$ cat src/rtl/cdf_lut_builder.sv
// cdf_lut_builder: sweeps the 256 histogram bins, accumulates the CDF,
// computes one equalization LUT entry per bin with an 8-step restoring
// divider, stores it in a 256x8 LUT RAM, and then maps streamed pixels
// through that LUT with one cycle of latency.
//
// Handshake: the pixel stream is a plain valid qualifier. A pixel is taken
// on any rising edge where map_valid_in && lut_ready. The result appears
// with map_valid_out exactly one cycle later. There is no backpressure.
module cdf_lut_builder #(
    parameter int HIST_W = 32
) (
    input  logic              clk,
    input  logic              reset_n,
    input  logic              cdf_start,
    input  logic [HIST_W-1:0] total_pixels,
    input  logic [HIST_W-1:0] hist_data_in,
    output logic [7:0]        lut_k_addr,
    output logic              cdf_busy,
    output logic              cdf_done,
    output logic              lut_ready,
    input  logic              map_valid_in,
    input  logic [7:0]        map_pixel_in,
    output logic              map_valid_out,
    output logic [7:0]        map_pixel_out
);

    localparam int NUM_W = HIST_W + 8;

    // Every bin takes the same path: FETCH, READ, PREP, 8 x DIV, WRITE = 12 cycles.
    typedef enum logic [2:0] {
        S_IDLE  = 3'd0,
        S_FETCH = 3'd1,
        S_READ  = 3'd2,
        S_PREP  = 3'd3,
        S_DIV   = 3'd4,
        S_WRITE = 3'd5,
        S_DONE  = 3'd6
    } state_t;

    state_t            state_q, state_d;
    logic [7:0]        k_q, k_d;
    logic [HIST_W-1:0] t_q, t_d;
    logic [HIST_W-1:0] cdf_q, cdf_d;
    logic [HIST_W-1:0] cdf_min_q, cdf_min_d;
    logic [HIST_W-1:0] den_q, den_d;
    logic              found_q, found_d;
    logic [NUM_W-1:0]  rem_q, rem_d;
    logic [7:0]        quo_q, quo_d;
    logic [2:0]        div_cnt_q, div_cnt_d;
    logic              lut_ready_q, lut_ready_d;
    logic              map_valid_out_q;
    logic [7:0]        map_pixel_out_q;

    logic              lut_we;
    logic [7:0]        lut_wdata;
    logic [HIST_W-1:0] cdf_sum;
    logic [NUM_W-1:0]  numerator;
    logic [NUM_W-1:0]  div_sub;

    logic [7:0]        lut_mem [256];

    // Datapath helpers shared by the next-state logic.
    assign cdf_sum   = cdf_q + hist_data_in;
    assign numerator = NUM_W'(cdf_q - cdf_min_q) * NUM_W'(255) + NUM_W'(den_q >> 1);
    assign div_sub   = NUM_W'(den_q) << div_cnt_q;

    // Build FSM state and datapath registers; reset leaves the LUT RAM alone.
    always_ff @(posedge clk or negedge reset_n) begin
        if (!reset_n) begin
            state_q     <= S_IDLE;
            k_q         <= 8'd0;
            t_q         <= '0;
            cdf_q       <= '0;
            cdf_min_q   <= '0;
            den_q       <= '0;
            found_q     <= 1'b0;
            rem_q       <= '0;
            quo_q       <= 8'd0;
            div_cnt_q   <= 3'd0;
            lut_ready_q <= 1'b0;
        end else begin
            state_q     <= state_d;
            k_q         <= k_d;
            t_q         <= t_d;
            cdf_q       <= cdf_d;
            cdf_min_q   <= cdf_min_d;
            den_q       <= den_d;
            found_q     <= found_d;
            rem_q       <= rem_d;
            quo_q       <= quo_d;
            div_cnt_q   <= div_cnt_d;
            lut_ready_q <= lut_ready_d;
        end
    end

    // Next-state logic for the per-bin sweep and the restoring divider.
    always_comb begin
        state_d     = state_q;
        k_d         = k_q;
        t_d         = t_q;
        cdf_d       = cdf_q;
        cdf_min_d   = cdf_min_q;
        den_d       = den_q;
        found_d     = found_q;
        rem_d       = rem_q;
        quo_d       = quo_q;
        div_cnt_d   = div_cnt_q;
        lut_ready_d = lut_ready_q;
        lut_we      = 1'b0;
        lut_wdata   = quo_q;

        case (state_q)
            S_IDLE: begin
                if (cdf_start) begin
                    state_d     = S_FETCH;
                    t_d         = total_pixels;
                    k_d         = 8'd0;
                    cdf_d       = '0;
                    cdf_min_d   = '0;
                    den_d       = '0;
                    found_d     = 1'b0;
                    lut_ready_d = 1'b0;
                end
            end
            S_FETCH: begin
                state_d = S_READ;
            end
            S_READ: begin
                cdf_d = cdf_sum;
                if (!found_q && (hist_data_in != '0)) begin
                    found_d   = 1'b1;
                    cdf_min_d = cdf_sum;
                    den_d     = t_q - cdf_sum;
                end
                state_d = S_PREP;
            end
            S_PREP: begin
                // Quotient is below 256, so the divisor only needs shifts 7..0.
                rem_d     = numerator;
                quo_d     = 8'd0;
                div_cnt_d = 3'd7;
                state_d   = S_DIV;
            end
            S_DIV: begin
                if (rem_q >= div_sub) begin
                    rem_d = rem_q - div_sub;
                    quo_d = {quo_q[6:0], 1'b1};
                end else begin
                    quo_d = {quo_q[6:0], 1'b0};
                end
                div_cnt_d = div_cnt_q - 3'd1;
                if (div_cnt_q == 3'd0) begin
                    state_d = S_WRITE;
                end
            end
            S_WRITE: begin
                lut_we = 1'b1;
                if (!found_q) begin
                    lut_wdata = 8'd0;
                end else if (den_q == '0) begin
                    lut_wdata = 8'd255;
                end else begin
                    lut_wdata = quo_q;
                end
                k_d = k_q + 8'd1;
                if (k_q == 8'd255) begin
                    state_d     = S_DONE;
                    lut_ready_d = 1'b1;
                end else begin
                    state_d = S_FETCH;
                end
            end
            S_DONE: begin
                state_d = S_IDLE;
            end
            default: begin
                state_d = S_IDLE;
            end
        endcase
    end

    // LUT RAM write port, used only by the build sweep.
    always_ff @(posedge clk) begin
        if (lut_we) begin
            lut_mem[k_q] <= lut_wdata;
        end
    end

    // LUT RAM read port: one-cycle pixel mapping, gated by lut_ready.
    always_ff @(posedge clk or negedge reset_n) begin
        if (!reset_n) begin
            map_valid_out_q <= 1'b0;
            map_pixel_out_q <= 8'd0;
        end else if (map_valid_in && lut_ready_q) begin
            map_valid_out_q <= 1'b1;
            map_pixel_out_q <= lut_mem[map_pixel_in];
        end else begin
            map_valid_out_q <= 1'b0;
        end
    end

    assign lut_k_addr    = k_q;
    assign cdf_busy      = (state_q != S_IDLE);
    assign cdf_done      = (state_q == S_DONE);
    assign lut_ready     = lut_ready_q;
    assign map_valid_out = map_valid_out_q;
    assign map_pixel_out = map_pixel_out_q;

endmodule

$ cat config.mk
export PLATFORM = ihp-sg13g2
export DESIGN_NAME = cdf_lut_builder
export DESIGN_NICKNAME = d
export VERILOG_FILES = /design/src/rtl/cdf_lut_builder.sv
export SDC_FILE = /design/constraint.sdc
export NUM_CORES = 2
export LEC_CHECK = 0
export BUFFER_PORTS_ARGS = -buffer_cell sg13g2_buf_2
export CAP_MARGIN = 5
export CORE_UTILIZATION = 49
export CTS_CLUSTER_DIAMETER = 100
export DETAILED_ROUTE_END_ITERATION = 12
export GPL_TIMING_DRIVEN = 0
export PLACE_DENSITY = 0.66
export SETUP_SLACK_MARGIN = 0.2
export SLEW_MARGIN = 30
export SYNTH_ARGS = -nofsm -noshare
export SYNTH_HDL_FRONTEND = slang
export SYNTH_SLANG_ARGS = --single-unit
$ cat constraint.sdc
create_clock -name clk -period 9 [get_ports clk]
set_input_delay 1.8 -clock clk [delete_from_list [all_inputs] [get_ports clk]]
set_output_delay 1.8 -clock clk [all_outputs]
set_load 0.05 [all_outputs]
Word-level counts from Yosys, hierarchy flattened
Memories as Yosys holds them, arrays and structs flattened. A register that Yosys moved wholly into a read port is not among the register bits.
Index checks and enable logic that the tools add are counted.
Widths: inputs -> output; s select.
{"block": "op_classes", "n_addsub": 7, "multipliers": 1, "order_cmp": 1, "eq_ne": 12, "shifts": 1, "muxes": 29, "reduce_logical": 19}
{"op": "$pmux 32 s2", "count": 3}
{"op": "$mux 32", "count": 3}
{"op": "$pmux 40 s2", "count": 1}
{"op": "$add 40x31->40", "count": 1}
{"op": "$ge 40x40->1", "count": 1}
{"op": "$mul 33x9->40 const B", "count": 1}
{"op": "$mux 40", "count": 1}
{"op": "$shl 32x3->40", "count": 1}
{"op": "$sub 40x40->40", "count": 1}
{"op": "$sub 32x32->33", "count": 1}
{"op": "$add 32x32->32", "count": 1}
{"op": "$logic_not 32->1", "count": 1}
{"op": "$mux 8", "count": 4}
{"op": "$pmux 8 s2", "count": 2}
{"op": "$reduce_bool 32->1", "count": 1}
{"op": "$sub 32x32->32", "count": 1}
{"op": "$pmux 3 s6", "count": 1}
{"op": "$ne 2x2->1 const B", "count": 5}
{"op": "$reduce_and 2->1", "count": 5}
{"op": "$eq 3x3->1 const B", "count": 3}
{"op": "$mux 3", "count": 3}
{"op": "$add 8x1->8 const B", "count": 1}
{"op": "$eq 8x8->1 const B", "count": 1}
{"op": "$mux 1", "count": 8}
{"op": "other kinds (11)", "count": 19}
{"block": "totals", "ff_bits": 193, "mem_bits_rw": 2048, "inputBits": 76, "out_inout_bits": 20, "word_cells": 83, "n_memories": 1}
{"name": "lut_mem", "words": 256, "word_bits": 8, "rd": 1, "rd_ports_with_merged_regs": 1, "write_ports": 1, "line_no": "60", "rtl": "logic [7:0] lut_mem [256];"}

Depth between registers and ports, before layout
{"block": "logic_depth", "word_depth": 4, "depth_mapped": 51, "mapped_depth_nobuf": 32}

Worst setup path after synthesis
Ideal clock, no wire load.
{"block": "synth_path", "path_kind": "input to register", "startpoint": "input hist_data_in[0]", "endpoint": "register den_q[31]", "setup_time_ns": 0.128, "arrival_time_ns": 5.833, "t_required_ns": 8.872, "path_slack_ns": 3.039, "cell_stages": 40, "n_path_buf": 8, "cell_sequence": "buf_2 -> a21o_1 -> a21oi_1 -> a221oi_1 -> o21ai_1 -> buf_2 -> o21ai_1 -> a21oi_1 -> a21oi_1 -> o21ai_1 -> buf_1 -> nand4_1 -> a221oi_1 -> a21o_1 -> mux2_1 -> buf_1 -> nor3_1 -> o21ai_1 -> [... 4 more ...] -> a221oi_1 -> nor3_1 -> buf_2 -> nand4_1 -> nand4_1 -> nand2b_1 -> buf_2 -> a221oi_1 -> or4_1 -> nand2_1 -> o21ai_1 -> a21oi_1 -> a221oi_1 -> buf_1 -> o21ai_1 -> a21oi_1 -> xnor2_1 -> o21ai_1"}
{"block": "synth_via", "elab_chain_cells": 4, "elab_cells_between_ends": 8, "classes_between": "add/sub: 2; eq/ne: 1; mux: 2; reduce/logical: 3"}
{"element": "start, declared", "line_no": "16", "rtl": "input logic [HIST_W-1:0] hist_data_in,"}
{"element": "$add 32x32->32 / $reduce_bool 32->1 (equally long branches)", "line_no": "63, 130"}
{"element": "$sub 32x32->32 / $logic_and 1x1->1 (equally long branches)", "line_no": "133, 130"}
{"element": "$mux 32 / $ne 2x2->1 (equally long branches)"}
{"element": "$pmux 32 s2 / $reduce_and 3->1 (equally long branches)"}
{"element": "end signal, assigned", "line_no": "87", "rtl": "den_q <= den_d;"}
{"element": "end, declared", "line_no": "45", "rtl": "logic [HIST_W-1:0] den_q, den_d;"}
Several ways; a longest one is shown, not always the timed one. The select of a mux whose other input is x is not followed.
A chain may end at the register's enable or synchronous reset.

==> flow_metrics.py <==
metrics = {
    "cts": {
        "cts.sink_count": 2249,
        "clockRootBuffer": "buf_16",
        "ctsHoldBuffers": 0,
        "clkTransAtPathRegs_ps": 20,
        "cts-resized-gates": 0,
        "cts_setup_buffers": 0,
        "cts_buffers": 367,
        "clk_latency_ps": 490,
        "cts.htree.levels": 6,
        "cts_max_path_buffers": 4,
        "cts_tree": "built",
    },
    "sta": {
        "setup_viol": 0,
        "finalClockSkew_ps": 33.1,
        "maxSlewViolCount": 0,
        "finalWorstPathRequiredPeriod_ps": 8420,
        "tns_ps": 0,
        "drv_fanout": 2,
        "tightest_slew_ps": 1130,
        "hold_viol_final": 0,
        "relSlewSlack_pct": 54.9,
        "post-route-period-util_pct": 93.6,
        "rsz0062_at_grt": "no",
        "fmax_mhz": 119,
    },
    "route": {
        "vias": 118091,
        "drt_iter0_markers": 11388,
        "dr.pass1.iters": 5,
        "drc": 0,
        "detail-route-antenna-nets": 0,
        "wl_um": 781000,
        "via_per_inst": 6.87,
        "wire_per_inst_um": 45.4,
    },
    "critical_path": {
        "cp-start-kind": "input port",
        "crit_fanout": 8,
        "endpoint_kind": "register",
        "worstPathArrival_ps": 8780,
        "required_ps": 9360,
        "crit_type": "in2reg",
    },
    "synth": {
        "yosysUniqueCellTypes": 44,
        "yosysMostFrequentCell": "nand2_1",
        "synthFlopType": "dfrbpq_1",
        "synth_top_area_cell": "dfrbpq_1",
        "synthTopCellsByCount": "2,623 x nand2_1, 2,462 x o21ai_1, 2,249 x dfrbpq_1",
        "netlist_area_sq_um": 235000,
        "syn_area_per_cell_sq_um": 17.1,
        "synthCells": 13708,
        "ys_top_cells_by_area": "dfrbpq_1 47%, mux4_1 10%, o21ai_1 9.5%",
        "yosysSeqAreaShare_pct": 46.9,
        "ys_warn_count": 1,
        "ys_ff_latch": 2249,
        "yosysTopAreaCellShare_pct": 46.9,
    },
    "final_layout": {
        "stdcell_count": 17184,
        "fill_cells": 24975,
        "layout.area.seq_sq_um": 110000,
        "fin_area_sq_um": 276000,
        "fin_util_pct": 57.9,
        "nets": 17201,
        "syn_to_final_growth_pct": 17.4,
        "drive_gt1_share_pct": 5.52,
        "multi_input_area_sq_um": 107000,
    },
    "place": {
        "dp_hpwl_um": 616000,
        "placed_cell_area_sq_um": 257000,
        "port_buffers": 59,
        "place_congestion": 0.547,
        "dp.cells": 16754,
    },
    "floorplanning": {
        "die_width_um": 728,
        "core_area_sq_um": 476000,
        "fp.dieH_um": 728,
        "tap_cells": 0,
        "die_area_sq_um": 529000,
        "design.portCount": 96,
        "initial_core_util_pct": 49.4,
        "num_rows": 182,
    },
    "global_route": {
        "grt_pass1_vias": 109977,
        "antenna_found_initial": 27,
        "grt_max_degree": 17,
        "grt_usage_pct": 18.2,
        "grt_pass1_wl_um": 1040000,
        "grt-ovfl-total": 0,
    },
    "run_status": {
        "status": "finished with violations",
        "violations": "fanout limit",
    },
    "hold_path": {
        "hp-class": "reg2reg",
    },
    "job": {
        "cap_viol_max_count": 0,
    },
}
## stage by stage
stage	hold WS [ps]	worst slack, ps
final	279	579
after global routing	287	925
after CTS	282	1010
after detailed placement	275	303
after global placement	270	1080
after floorplan	262	3040
## layout by cell type (no fill, tap or decap), drive strengths merged, types with 124 or more instances in the layout
| cell type | n |
|---|---|
| xnor2 | 429 |
| nand2b | 124 |
| inv | 180 |
| tiehi | 2048 |
| nand2 | 2630 |
| a21oi | 438 |
| a21o | 159 |
| nor3 | 249 |
| a22oi | 135 |
| mux2 | 397 |
| nand3 | 272 |
| mux4 | 642 |
| buf | 3364 |
| nor2 | 494 |
| a221oi | 155 |
| dfrbpq | 2249 |
| o21ai | 2462 |
| and2 | 128 |
## worst paths after layout
check | startpoint | to | slack [ps] | depth (start not counted)
hold / removal | lut_mem[145][4]$_DFFE_PP_ | lut_mem[145][4]$_DFFE_PP_ | 280 | 2
setup reg to reg | cdf_q[6]$_DFFE_PN0P_ | rem_q[39]$_DFFE_PN0P_ | 1730 | 45
hold reg to reg | lut_mem[145][4]$_DFFE_PP_ | lut_mem[145][4]$_DFFE_PP_ | 280 | 2
min in group asynchronous | reset_n | map_pixel_out[6]$_DFFE_PN0P_ | 2280 | 2
max in group asynchronous | reset_n | rem_q[32]$_DFFE_PN0P_ | 5130 | 7
setup / recovery | map_pixel_in[1] | map_pixel_out[5]$_DFFE_PN0P_ | 580 | 13
## worst max-delay path, stage by stage
cell and delay (ps):
buf_1 490, buf_1 340, buf_1 820, buf_1 540, buf_1 800, buf_1 390, buf_1 870, buf_1 460
buf_1 770, mux4_1 520, mux4_1 370, mux4_1 320, mux2_1 140
## registers in the layout (all words and copies together), names as in the netlist, 3 cells and up
signal and cells:
quo_q 8, lut_k_addr 8, cdf_q 32, state_q 3
rem_q 40, den_q 32, map_pixel_out 8, t_q 32
cdf_min_q 32, div_cnt_q 3, lut_mem 2048
## logic make-up (layout without fill, tap and decap cells)
logic type      count (synthesis)  count (layout)  synth area share (%)
other cells                     1            2061               0.00309
buf+inv                      2128            3544                  7.48
flops                        2249            2249                  46.9
mux                          1039            1039                  13.5
compound gates               3349            3349                  13.7
simple gates                 4396            4396                  15.1
xor+xnor                      546             546                  3.37
## routing by layer
layer | up-vias | track usage (%) | wire [um]
Metal1 | 54519 | - | -
Metal2 | 56137 | 37.8 | 314000
Metal3 | 6837 | 31.8 | 372000
Metal4 | 598 | 2.41 | 77500
Metal5 | - | 1.10 | 17400
## area by class of cell
cell class	count	share of cell area (%)
Clock buffer	407	6.67
Buffer	1956	6.03
Antenna cell	13	0.0257
Timing Repair Buffer	1001	2.70
Sequential cell	2249	39.9
Inverter	172	0.342
Multi-Input combinational cell	9330	38.9
Tie cell	2048	5.39
Clock inverter	8	0.0191
Power is not shown: default switching activity piles up to over one toggle a cycle in this logic, so the estimate is an artifact.
